[config.mk]
export PLATFORM = ihp-sg13g2
export DESIGN_NAME = acc_cpu_core
export DESIGN_NICKNAME = d
export VERILOG_FILES = /design/src/rtl/acc_pkg.sv /design/src/rtl/acc_alu.sv /design/src/rtl/acc_cpu_core.sv
export SDC_FILE = /design/constraint.sdc
export NUM_CORES = 1
export LEC_CHECK = 0
export BUFFER_PORTS_ARGS = -buffer_cell sg13g2_buf_2
export CORE_MARGIN = 25
export CORE_UTILIZATION = 40
export CTS_CLUSTER_DIAMETER = 100
export DETAILED_ROUTE_END_ITERATION = 10
export MAX_ROUTING_LAYER = Metal4
export PLACE_DENSITY = 0.64
export RECOVER_POWER = 100
export SLEW_MARGIN = 20
export SYNTH_ARGS = -nofsm -noshare
export SYNTH_HDL_FRONTEND = slang
export SYNTH_HIERARCHICAL = 1
export SYNTH_SLANG_ARGS = --single-unit
[constraint.sdc]
create_clock -name clk_i -period 1.65 [get_ports clk_i]
set_input_delay 0.0825 -clock clk_i [delete_from_list [all_inputs] [get_ports clk_i]]
set_output_delay 0.0825 -clock clk_i [all_outputs]
set_load 0.1 [all_outputs]
[src/rtl/acc_pkg.sv]
// Shared definitions for the accumulator CPU core: FSM states, opcodes, flag bit positions.
package acc_pkg;

  typedef enum logic [1:0] {
    ST_FETCH   = 2'd0,
    ST_EXEC    = 2'd1,
    ST_WAIT_IN = 2'd2,
    ST_HALT    = 2'd3
  } state_t;

  typedef enum logic [3:0] {
    OP_NOP    = 4'h0,
    OP_LDI    = 4'h1,
    OP_ADDI   = 4'h2,
    OP_SUBI   = 4'h3,
    OP_NANDI  = 4'h4,
    OP_SHL    = 4'h5,
    OP_SHR    = 4'h6,
    OP_IN     = 4'h7,
    OP_OUT    = 4'h8,
    OP_JMP    = 4'h9,
    OP_JZ     = 4'hA,
    OP_JC     = 4'hB,
    OP_JNZ    = 4'hC,
    OP_RSVD_D = 4'hD,
    OP_RSVD_E = 4'hE,
    OP_HLT    = 4'hF
  } opcode_t;

  // Bit positions inside the {C, Z} flags vector
  localparam int unsigned FLAG_Z = 0;
  localparam int unsigned FLAG_C = 1;

endpackage

[src/rtl/acc_alu.sv]
// Combinational ALU for the accumulator core; reports which architectural state each op writes.
module acc_alu
  import acc_pkg::*;
#(
  parameter int unsigned DATA_W = 8
) (
  input  opcode_t           op,
  input  logic [DATA_W-1:0] acc,
  input  logic [DATA_W-1:0] imm,
  input  logic              c,
  output logic [DATA_W-1:0] result,
  output logic              c_next,
  output logic              z_next,
  output logic              writes_acc,
  output logic              writes_c
);

  logic [DATA_W:0] wide;

  // Compute the accumulator result and flag updates for opcodes 1..6
  always_comb begin
    result     = acc;
    c_next     = c;
    writes_acc = 1'b0;
    writes_c   = 1'b0;
    wide       = '0;
    case (op)
      OP_LDI: begin
        result     = imm;
        writes_acc = 1'b1;
      end
      OP_ADDI: begin
        wide       = {1'b0, acc} + {1'b0, imm};
        result     = wide[DATA_W-1:0];
        c_next     = wide[DATA_W];
        writes_acc = 1'b1;
        writes_c   = 1'b1;
      end
      OP_SUBI: begin
        // top bit of the widened difference is the borrow (acc < imm)
        wide       = {1'b0, acc} - {1'b0, imm};
        result     = wide[DATA_W-1:0];
        c_next     = wide[DATA_W];
        writes_acc = 1'b1;
        writes_c   = 1'b1;
      end
      OP_NANDI: begin
        result     = ~(acc & imm);
        writes_acc = 1'b1;
      end
      OP_SHL: begin
        result     = {acc[DATA_W-2:0], 1'b0};
        c_next     = acc[DATA_W-1];
        writes_acc = 1'b1;
        writes_c   = 1'b1;
      end
      OP_SHR: begin
        result     = {1'b0, acc[DATA_W-1:1]};
        c_next     = acc[0];
        writes_acc = 1'b1;
        writes_c   = 1'b1;
      end
      default: ;
    endcase
    z_next = (result == '0);
  end

endmodule

[src/rtl/acc_cpu_core.sv]
// Multi-cycle accumulator CPU core: FETCH/EXEC/WAIT_IN/HALT sequencing, PC, IR, ACC and I/O registers.
module acc_cpu_core
  import acc_pkg::*;
#(
  parameter  int unsigned DATA_W = 8,
  parameter  int unsigned ADDR_W = 12,
  localparam int unsigned INS_W  = 4 + ADDR_W
) (
  input  logic              clk_i,
  input  logic              rst_ni,
  output logic              imem_req_o,
  output logic [ADDR_W-1:0] imem_addr_o,
  input  logic [INS_W-1:0]  imem_ins_i,
  input  logic              imem_ack_i,
  input  logic [DATA_W-1:0] aib_i,
  input  logic              aib_valid_i,
  output logic              aib_ready_o,
  output logic [DATA_W-1:0] aob_o,
  output logic              aob_valid_o,
  output logic [ADDR_W-1:0] pc_o,
  output logic [INS_W-1:0]  ins_o,
  output logic [1:0]        flags_o,
  output logic [1:0]        state_o,
  output logic              halted_o
);

  state_t            state;
  logic [ADDR_W-1:0] pc;
  logic [INS_W-1:0]  ins;
  logic [DATA_W-1:0] acc;
  logic              c_flag;
  logic              z_flag;
  logic [DATA_W-1:0] aob;
  logic              aob_valid;
  logic              aib_ready;
  logic              imem_req;
  logic              halted;

  opcode_t           op;
  logic [ADDR_W-1:0] operand;
  logic [ADDR_W-1:0] pc_inc;
  logic [DATA_W-1:0] alu_result;
  logic              alu_c;
  logic              alu_z;
  logic              alu_writes_acc;
  logic              alu_writes_c;

  assign op      = opcode_t'(ins[INS_W-1 -: 4]);
  assign operand = ins[ADDR_W-1:0];
  assign pc_inc  = pc + ADDR_W'(1);

  acc_alu #(
    .DATA_W(DATA_W)
  ) u_alu (
    .op        (op),
    .acc       (acc),
    .imm       (ins[DATA_W-1:0]),
    .c         (c_flag),
    .result    (alu_result),
    .c_next    (alu_c),
    .z_next    (alu_z),
    .writes_acc(alu_writes_acc),
    .writes_c  (alu_writes_c)
  );

  // FSM with registered handshake outputs; each state sets req/ready/halted for the state it enters
  always_ff @(posedge clk_i or negedge rst_ni) begin
    if (!rst_ni) begin
      state     <= ST_FETCH;
      pc        <= '0;
      ins       <= '0;
      acc       <= '0;
      c_flag    <= 1'b0;
      z_flag    <= 1'b0;
      aob       <= '0;
      aob_valid <= 1'b0;
      aib_ready <= 1'b0;
      imem_req  <= 1'b1;
      halted    <= 1'b0;
    end else begin
      aob_valid <= 1'b0;
      unique case (state)
        ST_FETCH: begin
          if (imem_ack_i) begin
            ins      <= imem_ins_i;
            imem_req <= 1'b0;
            state    <= ST_EXEC;
          end
        end
        ST_EXEC: begin
          state    <= ST_FETCH;
          imem_req <= 1'b1;
          pc       <= pc_inc;
          if (alu_writes_acc) begin
            acc    <= alu_result;
            z_flag <= alu_z;
          end
          if (alu_writes_c) begin
            c_flag <= alu_c;
          end
          case (op)
            OP_IN: begin
              // PC advances only once the input transfer completes
              pc        <= pc;
              imem_req  <= 1'b0;
              aib_ready <= 1'b1;
              state     <= ST_WAIT_IN;
            end
            OP_OUT: begin
              aob       <= acc;
              aob_valid <= 1'b1;
            end
            OP_JMP: pc <= operand;
            OP_JZ:  if (z_flag)  pc <= operand;
            OP_JC:  if (c_flag)  pc <= operand;
            OP_JNZ: if (!z_flag) pc <= operand;
            OP_HLT: begin
              pc       <= pc;
              imem_req <= 1'b0;
              halted   <= 1'b1;
              state    <= ST_HALT;
            end
            default: ;
          endcase
        end
        ST_WAIT_IN: begin
          if (aib_valid_i && aib_ready) begin
            acc       <= aib_i;
            z_flag    <= (aib_i == '0);
            pc        <= pc_inc;
            aib_ready <= 1'b0;
            imem_req  <= 1'b1;
            state     <= ST_FETCH;
          end
        end
        ST_HALT: ;
      endcase
    end
  end

  // Pack the flag bits into the {C, Z} output vector
  always_comb begin
    flags_o         = '0;
    flags_o[FLAG_C] = c_flag;
    flags_o[FLAG_Z] = z_flag;
  end

  assign imem_req_o  = imem_req;
  assign imem_addr_o = pc;
  assign aib_ready_o = aib_ready;
  assign aob_o       = aob;
  assign aob_valid_o = aob_valid;
  assign pc_o        = pc;
  assign ins_o       = ins;
  assign state_o     = state;
  assign halted_o    = halted;

endmodule

[ihp-sg13g2_excerpts/config.mk]
# Excerpt of ihp-sg13g2/config.mk
# The design's config.mk overrides what is set with ?=.
export DONT_USE_CELLS += \
sg13g2_lgcp_1 \
sg13g2_sighold \
sg13g2_slgcp_1 \
sg13g2_dfrbp_2
export CORE_MARGIN ?= 17.5
export PLACE_DENSITY ?= 0.65
export MIN_ROUTING_LAYER    ?= Metal2
export MAX_ROUTING_LAYER    ?= Metal5
[ihp-sg13g2_excerpts/tech.lef]
# Excerpt of ihp-sg13g2/lef/sg13g2_tech.lef
LAYER Metal1
  TYPE ROUTING ;
  DIRECTION HORIZONTAL ;
  PITCH 0.42 ;
  WIDTH 0.16 ;
END Metal1
LAYER Metal2
  TYPE ROUTING ;
  DIRECTION VERTICAL ;
  PITCH 0.48 ;
  WIDTH 0.20 ;
END Metal2
LAYER Metal3
  TYPE ROUTING ;
  DIRECTION HORIZONTAL ;
  PITCH 0.42 ;
  WIDTH 0.20 ;
END Metal3
LAYER Metal4
  TYPE ROUTING ;
  DIRECTION VERTICAL ;
  PITCH 0.48 ;
  WIDTH 0.20 ;
END Metal4
LAYER Metal5
  TYPE ROUTING ;
  DIRECTION HORIZONTAL ;
  PITCH 0.42 ;
  WIDTH 0.20 ;
END Metal5
# Excerpt of ihp-sg13g2/lef/sg13g2_stdcell.lef
SITE CoreSite
  CLASS CORE ;
  SIZE 0.48 BY 3.78 ;
END CoreSite
[ihp-sg13g2_excerpts/setRC.tcl]
# Excerpt of ihp-sg13g2/setRC.tcl
# Resistance in kohm and capacitance in pF, per um of wire. Final timing uses extracted values instead.
set_layer_rc -layer Metal2 -resistance 2.53519E-03 -capacitance 1.69121E-04
set_layer_rc -layer Metal3 -resistance 1.54329E-03 -capacitance 1.82832E-04
set_layer_rc -layer Metal4 -resistance 6.31424E-04 -capacitance 1.66454E-04
set_layer_rc -layer Metal5 -resistance 6.84051E-04 -capacitance 8.57431E-05
set_wire_rc -signal -resistance 2.07259E-03 -capacitance 1.73072E-04
set_wire_rc -clock -resistance 2.48603E-03 -capacitance 1.44812E-04
[ihp-sg13g2_excerpts/cells.lib]
/* Parts of the Liberty data used for synthesis and timing (excerpt, values as in the source).
   Cells: for some kinds of gate, the type with the most instances after synthesis (run 1). It also
   covers part of the worst setup path after layout (run 1). Delay tables are given for some arcs of
   that path, cut to the rows and columns near its slews and loads. Of an arc's conditions, only
   those that set its delay on the path are kept. The other tables are samples, cut to their first
   index points. Everything else is left out. */
/* ihp-sg13g2/lib/sg13g2_stdcell_typ_1p20V_25C.lib */
library (sg13g2_stdcell_typ_1p20V_25C) {
  delay_model : table_lookup;
  capacitive_load_unit (1,pf);
  leakage_power_unit : "1pW";
  time_unit : "1ns";
  voltage_unit : "1V";
  input_threshold_pct_fall : 50;
  input_threshold_pct_rise : 50;
  nom_temperature : 25;
  nom_voltage : 1.2;
  output_threshold_pct_fall : 50;
  output_threshold_pct_rise : 50;
  slew_lower_threshold_pct_fall : 20;
  slew_lower_threshold_pct_rise : 20;
  slew_upper_threshold_pct_fall : 80;
  slew_upper_threshold_pct_rise : 80;
  operating_conditions (sg13g2_stdcell_typ_1p20V_25C) {
    process : 1;
    temperature : 25;
    voltage : 1.2;
  }
  lu_table_template (TIMING_DELAY_7x7ds1) {
    variable_1 : input_net_transition;
    variable_2 : total_output_net_capacitance;
  }
  power_lut_template (passive_POWER_7x1ds1) {
    variable_1 : input_transition_time;
  }
  cell (sg13g2_a221oi_1) {
    area : 14.5152;
    pin (Y) {
      direction : "output";
      function : "!((A1*A2)+(B1*B2)+C1)";
      timing () {
        related_pin : "A1";
        timing_sense : negative_unate;
        timing_type : combinational;
        when : "(A2 * B1 * !B2 * !C1)";
        cell_rise (TIMING_DELAY_7x7ds1) {
          index_1 ("0.0186, 0.0966");
          index_2 ("0.001, 0.0234");
          values ( \
            "0.10679, 0.30735", \
            "0.135137, 0.3378" \
          );
        }
      }
    }
    pin (A1) {
      direction : "input";
      capacitance : 0.00296655;
      rise_capacitance : 0.00294125;
      fall_capacitance : 0.00299185;
    }
    pin (A2) {
      direction : "input";
      capacitance : 0.00300247;
      rise_capacitance : 0.00305076;
      fall_capacitance : 0.00295419;
    }
    pin (B1) {
      direction : "input";
      capacitance : 0.00292453;
      rise_capacitance : 0.00291621;
      fall_capacitance : 0.00293285;
    }
    pin (B2) {
      direction : "input";
      capacitance : 0.00302059;
      rise_capacitance : 0.00308525;
      fall_capacitance : 0.00295594;
    }
    pin (C1) {
      direction : "input";
      capacitance : 0.0028559;
      rise_capacitance : 0.00293337;
      fall_capacitance : 0.00277843;
    }
  }
  cell (sg13g2_buf_2) {
    area : 9.072;
    pin (X) {
      direction : "output";
      function : "A";
      timing () {
        related_pin : "A";
        timing_sense : positive_unate;
        timing_type : combinational;
        cell_rise (TIMING_DELAY_7x7ds1) {
          index_1 ("0.0966, 0.174");
          index_2 ("0.001, 0.0468");
          values ( \
            "0.0935084, 0.164723", \
            "0.117733, 0.190429" \
          );
        }
      }
    }
    pin (A) {
      direction : "input";
      capacitance : 0.00261926;
      rise_capacitance : 0.002663;
      fall_capacitance : 0.00257552;
    }
  }
  cell (sg13g2_dfrbpq_1) {
    area : 48.9888;
    cell_leakage_power : 510.516;
    pin (Q) {
      direction : "output";
      function : "IQ";
    }
    pin (CLK) {
      direction : "input";
      capacitance : 0.00276968;
      rise_capacitance : 0.00296935;
      fall_capacitance : 0.00253673;
      internal_power () {
        rise_power (passive_POWER_7x1ds1) {
          index_1 ("0.0186, 0.0966, 0.174");
          values ( \
            "0.0110468, 0.0106605, 0.0106869" \
          );
        }
      }
    }
    pin (D) {
      direction : "input";
      capacitance : 0.00141962;
      rise_capacitance : 0.00140953;
      fall_capacitance : 0.00142972;
    }
    pin (RESET_B) {
      direction : "input";
      capacitance : 0.00508666;
      rise_capacitance : 0.00509659;
      fall_capacitance : 0.00507838;
    }
    ff (IQ,IQN) {
      clear : "RESET_B'";
      clocked_on : "CLK";
      next_state : "D";
    }
  }
  cell (sg13g2_dfrbpq_2) {
    area : 50.8032;
    pin (Q) {
      direction : "output";
      function : "IQ";
      timing () {
        related_pin : "CLK";
        timing_sense : non_unate;
        timing_type : rising_edge;
        cell_rise (TIMING_DELAY_7x7ds1) {
          index_1 ("0.0186, 0.0966, 0.174");
          index_2 ("0.001, 0.0468");
          values ( \
            "0.167479, 0.239245", \
            "0.205028, 0.276785", \
            "0.230715, 0.302456" \
          );
        }
      }
    }
    pin (CLK) {
      direction : "input";
      capacitance : 0.00277906;
      rise_capacitance : 0.00297907;
      fall_capacitance : 0.00254571;
    }
    pin (D) {
      direction : "input";
      capacitance : 0.00142328;
      rise_capacitance : 0.00141333;
      fall_capacitance : 0.00143324;
    }
    pin (RESET_B) {
      direction : "input";
      capacitance : 0.00513072;
      rise_capacitance : 0.00514108;
      fall_capacitance : 0.00512209;
    }
    ff (IQ,IQN) {
      clear : "RESET_B'";
      clocked_on : "CLK";
      next_state : "D";
    }
  }
  cell (sg13g2_inv_1) {
    area : 5.4432;
    cell_leakage_power : 63.0032;
    pin (Y) {
      direction : "output";
      function : "!(A)";
    }
    pin (A) {
      direction : "input";
      capacitance : 0.00286745;
      rise_capacitance : 0.0029192;
      fall_capacitance : 0.00281571;
    }
  }
  cell (sg13g2_mux2_1) {
    area : 18.144;
    cell_leakage_power : 246.339;
    pin (X) {
      direction : "output";
      function : "(!S*A0)+(S*A1)";
      timing () {
        related_pin : "S";
        timing_sense : positive_unate;
        timing_type : combinational;
        when : "(!A0 * A1)";
        cell_rise (TIMING_DELAY_7x7ds1) {
          index_1 ("0.0966, 0.174, 0.3294");
          index_2 ("0.001, 0.0234, 0.039");
          values ( \
            "0.113414, 0.183284, 0.227079", \
            "0.136715, 0.207691, 0.251577", \
            "0.171314, 0.244714, 0.288712" \
          );
        }
      }
    }
    pin (A0) {
      direction : "input";
      capacitance : 0.00278055;
      rise_capacitance : 0.00282301;
      fall_capacitance : 0.00273808;
    }
    pin (A1) {
      direction : "input";
      capacitance : 0.00288461;
      rise_capacitance : 0.0029269;
      fall_capacitance : 0.00284232;
    }
    pin (S) {
      direction : "input";
      capacitance : 0.00505031;
      rise_capacitance : 0.00509659;
      fall_capacitance : 0.00500403;
    }
  }
  cell (sg13g2_nand2_1) {
    area : 7.2576;
    cell_leakage_power : 81.2456;
    pin (Y) {
      direction : "output";
      function : "!(A*B)";
    }
    pin (A) {
      direction : "input";
      capacitance : 0.00288593;
      rise_capacitance : 0.00292764;
      fall_capacitance : 0.00284422;
    }
    pin (B) {
      direction : "input";
      capacitance : 0.00297812;
      rise_capacitance : 0.00309603;
      fall_capacitance : 0.0028602;
    }
  }
  cell (sg13g2_nand3_1) {
    area : 9.072;
    pin (Y) {
      direction : "output";
      function : "!(A*B*C)";
      timing () {
        related_pin : "C";
        timing_sense : negative_unate;
        timing_type : combinational;
        cell_fall (TIMING_DELAY_7x7ds1) {
          index_1 ("0.0186, 0.0966, 0.174");
          index_2 ("0.001, 0.0234, 0.039");
          values ( \
            "0.0571511, 0.192513, 0.285443", \
            "0.0828929, 0.223763, 0.317191", \
            "0.099889, 0.250183, 0.344842" \
          );
        }
      }
    }
    pin (A) {
      direction : "input";
      capacitance : 0.00287977;
      rise_capacitance : 0.00291574;
      fall_capacitance : 0.0028438;
    }
    pin (B) {
      direction : "input";
      capacitance : 0.00300949;
      rise_capacitance : 0.00311491;
      fall_capacitance : 0.00290407;
    }
    pin (C) {
      direction : "input";
      capacitance : 0.00297917;
      rise_capacitance : 0.00310025;
      fall_capacitance : 0.00285809;
    }
  }
  cell (sg13g2_nor4_2) {
    area : 21.7728;
    pin (Y) {
      direction : "output";
      function : "!(A+B+C+D)";
      timing () {
        related_pin : "A";
        timing_sense : negative_unate;
        timing_type : combinational;
        cell_rise (TIMING_DELAY_7x7ds1) {
          index_1 ("0.0186, 0.0966");
          index_2 ("0.001, 0.0468");
          values ( \
            "0.111204, 0.386114", \
            "0.13666, 0.41212" \
          );
        }
      }
    }
    pin (A) {
      direction : "input";
      capacitance : 0.00575888;
      rise_capacitance : 0.00569235;
      fall_capacitance : 0.0058254;
    }
    pin (B) {
      direction : "input";
      capacitance : 0.00571716;
      rise_capacitance : 0.00569981;
      fall_capacitance : 0.0057345;
    }
    pin (C) {
      direction : "input";
      capacitance : 0.00567206;
      rise_capacitance : 0.00570015;
      fall_capacitance : 0.00564397;
    }
    pin (D) {
      direction : "input";
      capacitance : 0.00553397;
      rise_capacitance : 0.00571868;
      fall_capacitance : 0.00534926;
    }
  }
  cell (sg13g2_o21ai_1) {
    area : 9.072;
    cell_leakage_power : 126.64;
    pin (Y) {
      direction : "output";
      function : "!((A1+A2)*B1)";
    }
    pin (A1) {
      direction : "input";
      capacitance : 0.00337155;
      rise_capacitance : 0.00346418;
      fall_capacitance : 0.00327892;
    }
    pin (A2) {
      direction : "input";
      capacitance : 0.0033406;
      rise_capacitance : 0.00352754;
      fall_capacitance : 0.00315366;
    }
    pin (B1) {
      direction : "input";
      capacitance : 0.00320963;
      rise_capacitance : 0.00329962;
      fall_capacitance : 0.00311964;
    }
  }
}
# ---- Word level (Yosys, flattened, before mapping)
# Cells that the tools add are included.
dict set report word_totals {
  wordCells 83
  output_inout_bits 56
  ff_bits 52
  in_bits 28
}
dict set report op_classes {
  bitwise_logic 2
  reduce_logical 18
  eq_ne 20
  muxes 29
  addsub 3
}
# operator n
set ops {}
lappend ops {{case mux 12 bit (5 select lines)} 1}
lappend ops {{2-to-1 mux 12 bit} 4}
lappend ops {{case mux 8 bit (6 select lines)} 1}
lappend ops {{equality test 4 bit, second input constant} 6}
lappend ops {{case mux 12 bit (2 select lines)} 1}
lappend ops {{equality test 4 x 3 -> 1 bit, second input constant} 4}
lappend ops {{zero test 8 bit} 2}
lappend ops {{2-to-1 mux 8 bit} 2}
lappend ops {{case mux 8 bit (2 select lines)} 1}
lappend ops {{AND reduction 3 bit} 5}
lappend ops {{adder 12 x 1 -> 12 bit, second input constant} 1}
lappend ops {{2-to-1 mux 1 bit} 11}
lappend ops {{adder 8 x 8 -> 9 bit} 1}
lappend ops {{subtractor 8 x 8 -> 9 bit} 1}
lappend ops {{AND 8 bit} 1}
lappend ops {{equality test 4 x 2 -> 1 bit, second input constant} 2}
lappend ops {{!= test 2 bit, second input constant} 4}
lappend ops {{inverter 8 bit} 1}
lappend ops {{case mux 2 bit (3 select lines)} 1}
lappend ops {{AND reduction 2 bit} 3}
lappend ops {{OR reduction 6 bit} 1}
lappend ops {{equality test 4 x 1 -> 1 bit, second input constant} 1}
lappend ops {{2-to-1 mux 2 bit} 2}
lappend ops {{case mux 1 bit (2 select lines)} 2}
lappend ops {{13 further kinds} 13}

# ---- Logic depth before layout (Yosys ltp)
# Gate-level depths: netlist (run 1).
dict set report depth {
  depth_word 6
  mapped_depth 13
  ltp_nobuf 11
}

# ---- Hierarchy
# The synthesis (run 1) kept the hierarchy.
# mod n_inst area_each_um2 seq_area_each_um2 cells_each
set modules_own_cells {}
lappend modules_own_cells {acc_cpu_core 1 4702.6 2547.4 248}
lappend modules_own_cells {acc_alu 1 2396.3 0.0 232}

# ---- Worst setup path after synthesis (run 1)
# Ideal clock, no wire load.
dict set report synth_timing {
  path_type {register -> register}
  startpoint {reg ins[0] (netlist: ins_o[0])}
  endpoint {reg z_flag}
  setup_time_ps 118
  setup_slack_ps -391
  path_stages_with_launch 13
  t_arrival_ps 1924
  n_path_buf 1
  synth_period_minus_slack_ps 2041
  required_ps 1532
  cell_sequence {dfrbpq_1 > buf_16 > nand3_1 > a221oi_1 > nor2_1 > o21ai_1 > xnor2_1 > a221oi_1 > o21ai_1 > nor4_2 > nand2_1 > a21oi_1 > a21o_1}
}
dict set report synth_via {
  elab_cells_between_ends 8
  cone_classes {2 x add/sub; 3 x mux; 2 x bitwise; 1 x reduce/logical}
}
# item line_no
set synth_lines {}
lappend synth_lines {{start, declared} acc_cpu_core.sv:29} ;# logic [INS_W-1:0] ins;
lappend synth_lines {{start signal, assigned} acc_cpu_core.sv:85} ;# ins <= imem_ins_i;
lappend synth_lines {{subtractor 8 x 8 -> 9 bit / adder 8 x 8 -> 9 bit (equally long branches)} {acc_alu.sv:41, acc_alu.sv:33}}
lappend synth_lines {{case mux 8 bit (6 select lines) (*)} acc_alu.sv:27} ;# case (op)
lappend synth_lines {{named net alu_result[5]} acc_cpu_core.sv:42} ;# logic [DATA_W-1:0] alu_result;
lappend synth_lines {{zero test 8 bit (*)} acc_alu.sv:65} ;# z_next = (result == '0);
lappend synth_lines {{named net alu_z} acc_cpu_core.sv:44} ;# logic alu_z;
lappend synth_lines {{2-to-1 mux 1 bit (*)} acc_cpu_core.sv:94} ;# if (alu_writes_acc) begin
lappend synth_lines {{case mux 1 bit (2 select lines) (*)} acc_cpu_core.sv:82} ;# unique case (state)
lappend synth_lines {{end signal, assigned} acc_cpu_core.sv:96} ;# z_flag <= alu_z;
lappend synth_lines {{end signal, assigned} acc_cpu_core.sv:129} ;# z_flag <= (aib_i == '0);
lappend synth_lines {{end, declared} acc_cpu_core.sv:32} ;# logic z_flag;
# The timed path passes the listed nets; every way through them passes the cells marked *. The select of a mux whose other input is x is not followed.
# A chain may end at the register's enable or synchronous reset.

# ---- Worst setup path after layout (run 1)
dict set report layout_timing {
  startpoint {reg acc[1]}
  endpoint {reg z_flag}
}
dict set report layout_via {
  elab_cells_between_ends 8
  cone_classes {2 x add/sub; 3 x mux; 2 x bitwise; 1 x reduce/logical}
}
# item line_no
set layout_lines {}
lappend layout_lines {{start, declared} acc_cpu_core.sv:30} ;# logic [DATA_W-1:0] acc;
lappend layout_lines {{start signal, assigned} acc_cpu_core.sv:95} ;# acc <= alu_result;
lappend layout_lines {{start signal, assigned} acc_cpu_core.sv:128} ;# acc <= aib_i;
lappend layout_lines {{subtractor 8 x 8 -> 9 bit / adder 8 x 8 -> 9 bit (equally long branches)} {acc_alu.sv:41, acc_alu.sv:33}}
lappend layout_lines {{case mux 8 bit (6 select lines) (*)} acc_alu.sv:27}
lappend layout_lines {{named net alu_result[7]} acc_cpu_core.sv:42}
lappend layout_lines {{zero test 8 bit (*)} acc_alu.sv:65}
lappend layout_lines {{named net alu_z} acc_cpu_core.sv:44}
lappend layout_lines {{2-to-1 mux 1 bit (*)} acc_cpu_core.sv:94}
lappend layout_lines {{case mux 1 bit (2 select lines) (*)} acc_cpu_core.sv:82}
# Marks and branches as above.

# ---- Cells and area after synthesis (run 1), for the excerpt's cell types
# lib_cell n area_um2
set synth_cells_by_type {}
lappend synth_cells_by_type {dfrbpq_1 52 2547.4}
lappend synth_cells_by_type {o21ai_1 52 471.7}
lappend synth_cells_by_type {mux2_1 48 870.9}
lappend synth_cells_by_type {nand2_1 36 261.3}
lappend synth_cells_by_type {inv_1 35 190.5}
lappend synth_cells_by_type {nand3_1 16 145.2}
lappend synth_cells_by_type {a221oi_1 12 174.2}
lappend synth_cells_by_type {buf_2 7 63.5}
lappend synth_cells_by_type {nor4_2 1 21.8}
lappend synth_cells_by_type {{other types (27)} 221 2352.4}
lappend synth_cells_by_type {total 480 7098.9}

# ---- Cell delays on the worst setup path of the routed design (run 1)
# Extracted parasitics: loads include the wires, and delays are computed at the effective capacitance, not at the whole load.
dict set report layout_launch {
  path_type {register -> register}
  launch_clk_at_ns 0.2380
}
# lib_cell arc edge_in_out input_wire_delay_ns input_transition_ns fanout load_cap_pF cell_delay_ns t_out_ns
set layout_arcs {}
lappend layout_arcs {dfrbpq_2 {CLK to Q} {rise to rise} 0.0000 0.0579 4 0.0165 0.2106 0.4487}
lappend layout_arcs {nand3_1 {C to Y} {rise to fall} 0.0002 0.0464 2 0.0088 0.1144 0.5632}
lappend layout_arcs {a221oi_1 {A1 to Y} {fall to rise} 0.0001 0.0962 1 0.0042 0.1635 0.7268}
lappend layout_arcs {buf_2 {A to X} {rise to rise} 0.0000 0.1206 2 0.0139 0.1211 0.8480}
lappend layout_arcs {buf_1 {A to X} {rise to rise} 0.0002 0.0423 2 0.0153 0.1017 0.9500}
lappend layout_arcs {nor4_2 {B to Y} {rise to fall} 0.0002 0.0703 1 0.0068 0.0579 1.0080}
lappend layout_arcs {nor3_2 {B to Y} {fall to rise} 0.0000 0.0448 2 0.0122 0.1233 1.1314}
lappend layout_arcs {mux2_1 {S to X} {rise to rise} 0.0002 0.1118 1 0.0041 0.1278 1.2594}
lappend layout_arcs {o21ai_1 {A2 to Y} {rise to fall} 0.0000 0.0363 1 0.0046 0.0601 1.3195}
lappend layout_arcs {a21o_1 {B1 to X} {fall to fall} 0.0000 0.0515 2 0.0096 0.1286 1.4481}
lappend layout_arcs {nor4_2 {A to Y} {fall to rise} 0.0001 0.0455 1 0.0036 0.1354 1.5836}
lappend layout_arcs {nand2_1 {A to Y} {rise to fall} 0.0000 0.0993 1 0.0046 0.0717 1.6553}
lappend layout_arcs {a21oi_1 {A1 to Y} {fall to rise} 0.0000 0.0556 1 0.0033 0.0731 1.7285}
lappend layout_arcs {a21o_1 {B1 to X} {rise to rise} 0.0000 0.0585 1 0.0021 0.0736 1.8021}
dict set report layout_capture {
  t_arrival_ns 1.8021
  required_ns 1.7820
  setup_slack_ns -0.0201
}

==> flow_summary.toml, run 1 <==
[place]
gp_congestion = 0.650
place_ws_ns = -0.0316
place_inst = 610
numPortBuffers = 83
placedInstanceArea_um2 = 8040
hpwl_um = 14200

[global_route]
grt_antenna_before_repair = 0
grt_pass1_wl_um = 27200
grt_max_degree = 9
grt_pass1_vias = 4109
grt.overflow.total = 0
grt_use_total_pct = 9.72

[floorplanning]
rows = 34
core_area_um2 = 17000
start_util_pct = 41.7
die-area_um2 = 33600
die_w_um = 183
die_h_um = 183
io_pins = 84
tapCellCount = 0

[final_layout]
layout-drive-gt1-share_pct = 14.1
fin_nets = 662
insertedDiodeCount = 0
final_area_um2 = 8340
area_growth_pct = 17.4
fin_cells = 639

[synth]
synth_top_cells_by_area = "dfrbpq_1 36%, mux2_1 12%, o21ai_1 6.6%, nand2_1 3.7%, a22oi_1 3.4%"
synth_ff_type = "dfrbpq_1"
yosysUniqueCellTypes = 36
syn_area_um2 = 7100
synth_top_area_share_pct = 35.9
synthCells = 480
yosysSeqAreaShare_pct = 35.9
postSynthNetCount = 508
ys_ff_latch = 52
synth_area_leader_cell = "dfrbpq_1"
yosysWarnings = 4
avgSynthCellArea_um2 = 14.8

[worst_setup_path]
cp-start-kind = "flop"
setup.worst_path.end_class = "flop"
worst-path-max-fanout = 4
arrival_ns = 1.80
crit_required_ns = 1.78
path_class = "flop to flop"

[sta]
setup_viol = 2
fin_setup_tns_ns = -0.0312
drv_fanout = 0
min_period_ns = 1.67
final_hold_viol_count = 0
drv_slew = 0
fmax_ghz = 0.599
slew_headroom_pct = 82.5
rsz0062_at_grt = "true"
clock_skew_ns = 0.0135
worst_pin_slew_ns = 0.439
setup_ws_ns = -0.0201
period_share_pct = 101

[route]
viasPerCell = 6.18
drc = 0
vias = 3952
drt_iter0_drc = 253
detail-route-antenna-nets = 0
dr.pass1.iters = 4
drt-total-wl_um = 17500
routedWlPerCell_um = 27.4

[run_status]
outcome = "finished with violations"
failed_checks = "setup timing"

[clock_network]
cts_buffers = 9
clk_latency_ns = 0.24
cts_tree = "built"
cts-root-to-sink-buffers = 2
clkTransAtPathRegs_ns = 0.06
root_buffer = "buf_4"
cts_sinks = 52
htree_levels = 3

[run]
max_cap_violations = 0

[pwr]
report.power.total_mw = 9.56
powerDensity_nw_per_um2 = 1150
peakVddDrop_uv = 12700
leakage_nw = 576

[hold_path]
hold_path.class = "primary input to flop"
[cells in the final DEF, fill, tap and decap left out, drive strengths merged]
| cell type | Yosys | layout |
|---|---|---|
| a21o | 12 | 12 |
| a21oi | 19 | 19 |
| a221oi | 12 | 12 |
| a22oi | 22 | 22 |
| and2 | 12 | 12 |
| and3 | 4 | 4 |
| and4 | 2 | 2 |
| buf | 42 | 191 |
| dfrbpq | 52 | 52 |
| dlygate4sd3 | 0 | 6 |
| inv | 36 | 40 |
| mux2 | 48 | 48 |
| nand2 | 36 | 36 |
| nand2b | 17 | 17 |
| nand3 | 16 | 16 |
| nand3b | 2 | 2 |
| nand4 | 8 | 8 |
| nor2 | 30 | 30 |
| nor2b | 20 | 20 |
| nor3 | 12 | 12 |
| nor4 | 7 | 7 |
| o21ai | 52 | 52 |
| or2 | 3 | 3 |
| or4 | 1 | 1 |
| xnor2 | 9 | 9 |
| xor2 | 6 | 6 |
[per-layer routing]
metal / part of all wire, % / routed length (um) / track usage (%) / up-vias
Metal5: 0 / 0 / - / -
Metal4: 3.7 / 653 / 0.160 / 0
Metal3: 47 / 8210 / 11.8 / 132
Metal2: 49 / 8660 / 16.6 / 1796
Metal1: - / - / - / 2024
[final timing paths]
path / depth (start not counted) / start / endpoint / slack [ns]
setup / recovery: 13 / acc[1] / z_flag / -0.02
hold / removal: 3 / imem_ins_i[4] / ins_o[4] / 0.03
min in group asynchronous: 1 / rst_ni / ins_o[9] / 0.10
setup reg to reg: 13 / acc[1] / z_flag / -0.02
max in group asynchronous: 3 / rst_ni / ins_o[5] / 0.97
hold reg to reg: 1 / halted_o / halted_o / 0.29
[kinds of logic after synthesis]
| logic type | synth area share [%] |
|---|---|
| buffers and inverters | 10.1 |
| muxes | 12.3 |
| xor gates and xnor gates | 3.07 |
| and+or+nand+nor | 21.5 |
| DFF | 35.9 |
| AOI/OAI and AO/OA | 17.1 |
[area by class of cell]
type                    instances  area (um^2)
multi-input cells             350         3880
clock buffers                  12          152
flip-flops and latches         52         2570
clock inverters                 4         21.8
repair buffers                185         1510
fillers                      1062         8690
inverters                      36          198
[through the flow]
| stage | hold WS, ns | utilization (%) |
|---|---|---|
| 4_1_cts | 0.00331 | 49.0 |
| 6_report | 0.0262 | 49.0 |
| 3_3_place_gp | 0.243 | 47.2 |
| 5_1_grt | -0.000719 | 49.0 |
| 2_1_floorplan | 0.178 | - |
| 3_5_place_dp | 0.247 | 47.2 |
[worst max-delay path, cell delays in order (launching register included)]
cell and delay [ns]:
dfrbpq_2 0.21, nand3_1 0.11, a221oi_1 0.16, buf_2 0.12
buf_1 0.10, nor4_2 0.06, nor3_2 0.12, mux2_1 0.13
o21ai_1 0.06, a21o_1 0.13, nor4_2 0.14, nand2_1 0.07
a21oi_1 0.07, a21o_1 0.07
[power breakdown]
group / internal (mW) / total, mW / switching [mW]
logic: 2.03 / 6.16 / 4.13
clock network: 0.230 / 0.536 / 0.306
registers: 2.46 / 2.87 / 0.402
[repair_timing]
action | in CTS | in global routing
endpoints found under the setup margin | 1 | 6
resized for setup | 3 | 12
hold buffers | 6 | 0
setup buffers | 2 | 5
pin swaps | 10 | 12
endpoints found under the hold margin | 6 | 0
[state kept, by name (all words and copies together) (netlist names)]
signal	count
ins_o	16
imem_addr_o	12
acc	8
aob_o	8
state_o	2
aib_ready_o	1
aob_valid_o	1
c_flag	1
halted_o	1
imem_req_o	1
z_flag	1
[Yosys cell counts (all sizes together) (3+ instances only)]
cell    instances
a21o           12
a21oi          19
a221oi         12
a22oi          22
and2           12
and3            4
buf            42
dfrbpq         52
inv            36
mux2           48
nand2          36
nand2b         17
nand3          16
nand4           8
nor2           30
nor2b          20
nor3           12
nor4            7
o21ai          52
or2             3
xnor2           9
xor2            6
No activity file was read; power rests on OpenSTA's default activity.
==> inputs of run 2 (changes only) <==
--- a/config.mk
+++ b/config.mk
@@ -12,7 +12,7 @@
 export DETAILED_ROUTE_END_ITERATION = 10
 export MAX_ROUTING_LAYER = Metal4
 export PLACE_DENSITY = 0.64
-export RECOVER_POWER = 100
+export RECOVER_POWER = 25
 export SLEW_MARGIN = 20
 export SYNTH_ARGS = -nofsm -noshare
 export SYNTH_HDL_FRONTEND = slang
==> run 2 against run 1 <==
The flow still finishes with violations (setup timing). Routed wire length rose by 0.23%. Clock skew fell by 0.0019 ns. Core utilization rose by 0.51 points. Global-route usage did not move. Cell count did not move. Register-to-register slack barely moved. Total power rose by 1.3%. First-iteration DRC count fell by 8.7%. Critical endpoint unchanged. Largest cell class unchanged. Largest power group unchanged. Highest routed layer unchanged.
==> flow_summary.toml, run 2 (synthesis gave the netlist of run 1 again) <==
[worst_setup_path]
setup.worst_path.end_class = "flop"
crit_path_max_incr_delay_ns = 0.21
cp-start-kind = "flop"
crit_required_ns = 1.78
worst-path-max-fanout = 4
path_class = "flop to flop"
cp_cell_sequence = "nand3_1 -> a221oi_1 -> buf_2 -> buf_1 -> nor4_2 -> nor3_2 -> mux2_1 -> o21ai_1 -> a21o_1 -> nor4_2 -> nand2_1 -> a21oi_1 -> a21o_1"
arrival_ns = 1.81
critPathBufInv = 2
path_delay_family = "simple AND/OR/NAND/NOR gates"
cp_slowest_cell = "dfrbpq_2"

[floorplanning]
die_h_um = 183
core_area_um2 = 17000
rows = 34
die_w_um = 183
start_util_pct = 41.7
tapCellCount = 0
die-area_um2 = 33600
io_pins = 84

[route]
drt_iter0_drc = 231
dr.pass1.iters = 4
drc = 0
vias = 3968
routedWlPerCell_um = 27.5
drt-total-wl_um = 17600
detail-route-antenna-nets = 0
viasPerCell = 6.21

[clock_network]
cts-root-to-sink-buffers = 2
root_buffer = "buf_4"
cts_buffers = 9
htree_levels = 3
cts_tree = "built"
clkTransAtPathRegs_ns = 0.06
cts_sinks = 52
clk_latency_ns = 0.24

[final_layout]
area_growth_pct = 18.7
largest_register_ffs = 16
final_cell_mix = "95 x buf_2, 84 x buf_1, 52 x o21ai_1"
layout-drive-gt1-share_pct = 21.6
final_common_cell = "buf_2"
insertedDiodeCount = 0
fin_nets = 662
fin_cells = 639

[pwr]
powerDensity_nw_per_um2 = 1150
peakVddDrop_uv = 14300
report.power.total_mw = 9.68
leakage_nw = 578

[place]
place_inst = 610
place_ws_ns = -0.0316
numPortBuffers = 83
hpwl_um = 14200
gp_congestion = 0.650

[sta]
min_period_ns = 1.68
rsz0062_at_grt = "true"
worst_pin_slew_ns = 0.418
fmax_ghz = 0.596
clock_skew_ns = 0.0116
drv_fanout = 0
setup_ws_ns = -0.0281
drv_slew = 0
period_share_pct = 102
setup_viol = 3
final_hold_viol_count = 0
slew_headroom_pct = 83.3

[global_route]
grt.overflow.total = 0
grt_antenna_before_repair = 0
grt_pass1_vias = 4109
grt_pass1_wl_um = 27200
grt_max_degree = 9
grt_use_total_pct = 9.72

[run_status]
outcome = "finished with violations"
failed_checks = "setup timing"

[hold_path]
hold_path.class = "primary input to flop"

[run]
max_cap_violations = 0
==> run 2: cell count changes in the layout (fill, tap and decap cells not counted) <==
cell	change
buf_1	-48
buf_2	+48
==> run 2: repair_timing <==
item | 4_1_cts | 5_1_grt
setup buffers | 2 | 5
endpoints found under the hold margin | 6 | 0
pin swaps | 10 | 12
endpoints found under the setup margin | 1 | 6
hold buffers | 6 | 0
resized for setup | 3 | 12
==> run 2: per-layer routing <==
metal	track usage (%)	routed length (um)	vias up
Metal1	-	-	2025
Metal2	16.6	8700	1811
Metal3	11.8	8230	132
Metal4	0.160	624	0
Metal5	-	0	-
==> run 2: cell type report <==
| cell class | count | area [um^2] |
|---|---|---|
| clock buffers | 12 | 152 |
| clock inverters | 4 | 21.8 |
| fillers | 1035 | 8600 |
| inverters | 36 | 198 |
| multi-input cells | 350 | 3880 |
| flip-flops and latches | 52 | 2570 |
| repair buffers | 185 | 1600 |
==> run 2: worst reg2reg max path: stages, from the launching register on <==
cell,delay (ns)
dfrbpq_2,0.21
nand3_1,0.11
a221oi_1,0.16
buf_2,0.12
buf_1,0.10
nor4_2,0.06
nor3_2,0.12
mux2_1,0.13
o21ai_1,0.06
a21o_1,0.13
nor4_2,0.14
nand2_1,0.07
a21oi_1,0.07
a21o_1,0.07
==> run 2: where the power goes <==
group,internal [mW],total [mW],switching [mW]
combinational,2.13,6.27,4.14
clock,0.230,0.535,0.305
sequential,2.46,2.87,0.409
==> run 2: final timing paths <==
kind                                  to           from  depth (start not counted)  slack, ns
worst max register to register    z_flag         acc[1]                         13      -0.03
min in group asynchronous       ins_o[9]         rst_ni                          1       0.10
worst min-delay path            ins_o[4]  imem_ins_i[4]                          3       0.03
worst min register to register  halted_o       halted_o                          1       0.29
worst max-delay path              z_flag         acc[1]                         13      -0.03
max in group asynchronous       ins_o[2]         rst_ni                          3       0.97
==> run 2: through the flow <==
step	instance area (um^2)	util, %	setup TNS [ns]	hold WS (ns)
finish	8420	49.5	-0.0438	0.0258
global route	8420	49.5	-0.497	-0.000719
CTS	8340	49.0	-0.0329	0.00331
detailed placement	8040	47.2	-0.0316	0.247
global placement	8040	47.2	-0.0243	0.243
floorplan	7130	-	-0.124	0.178
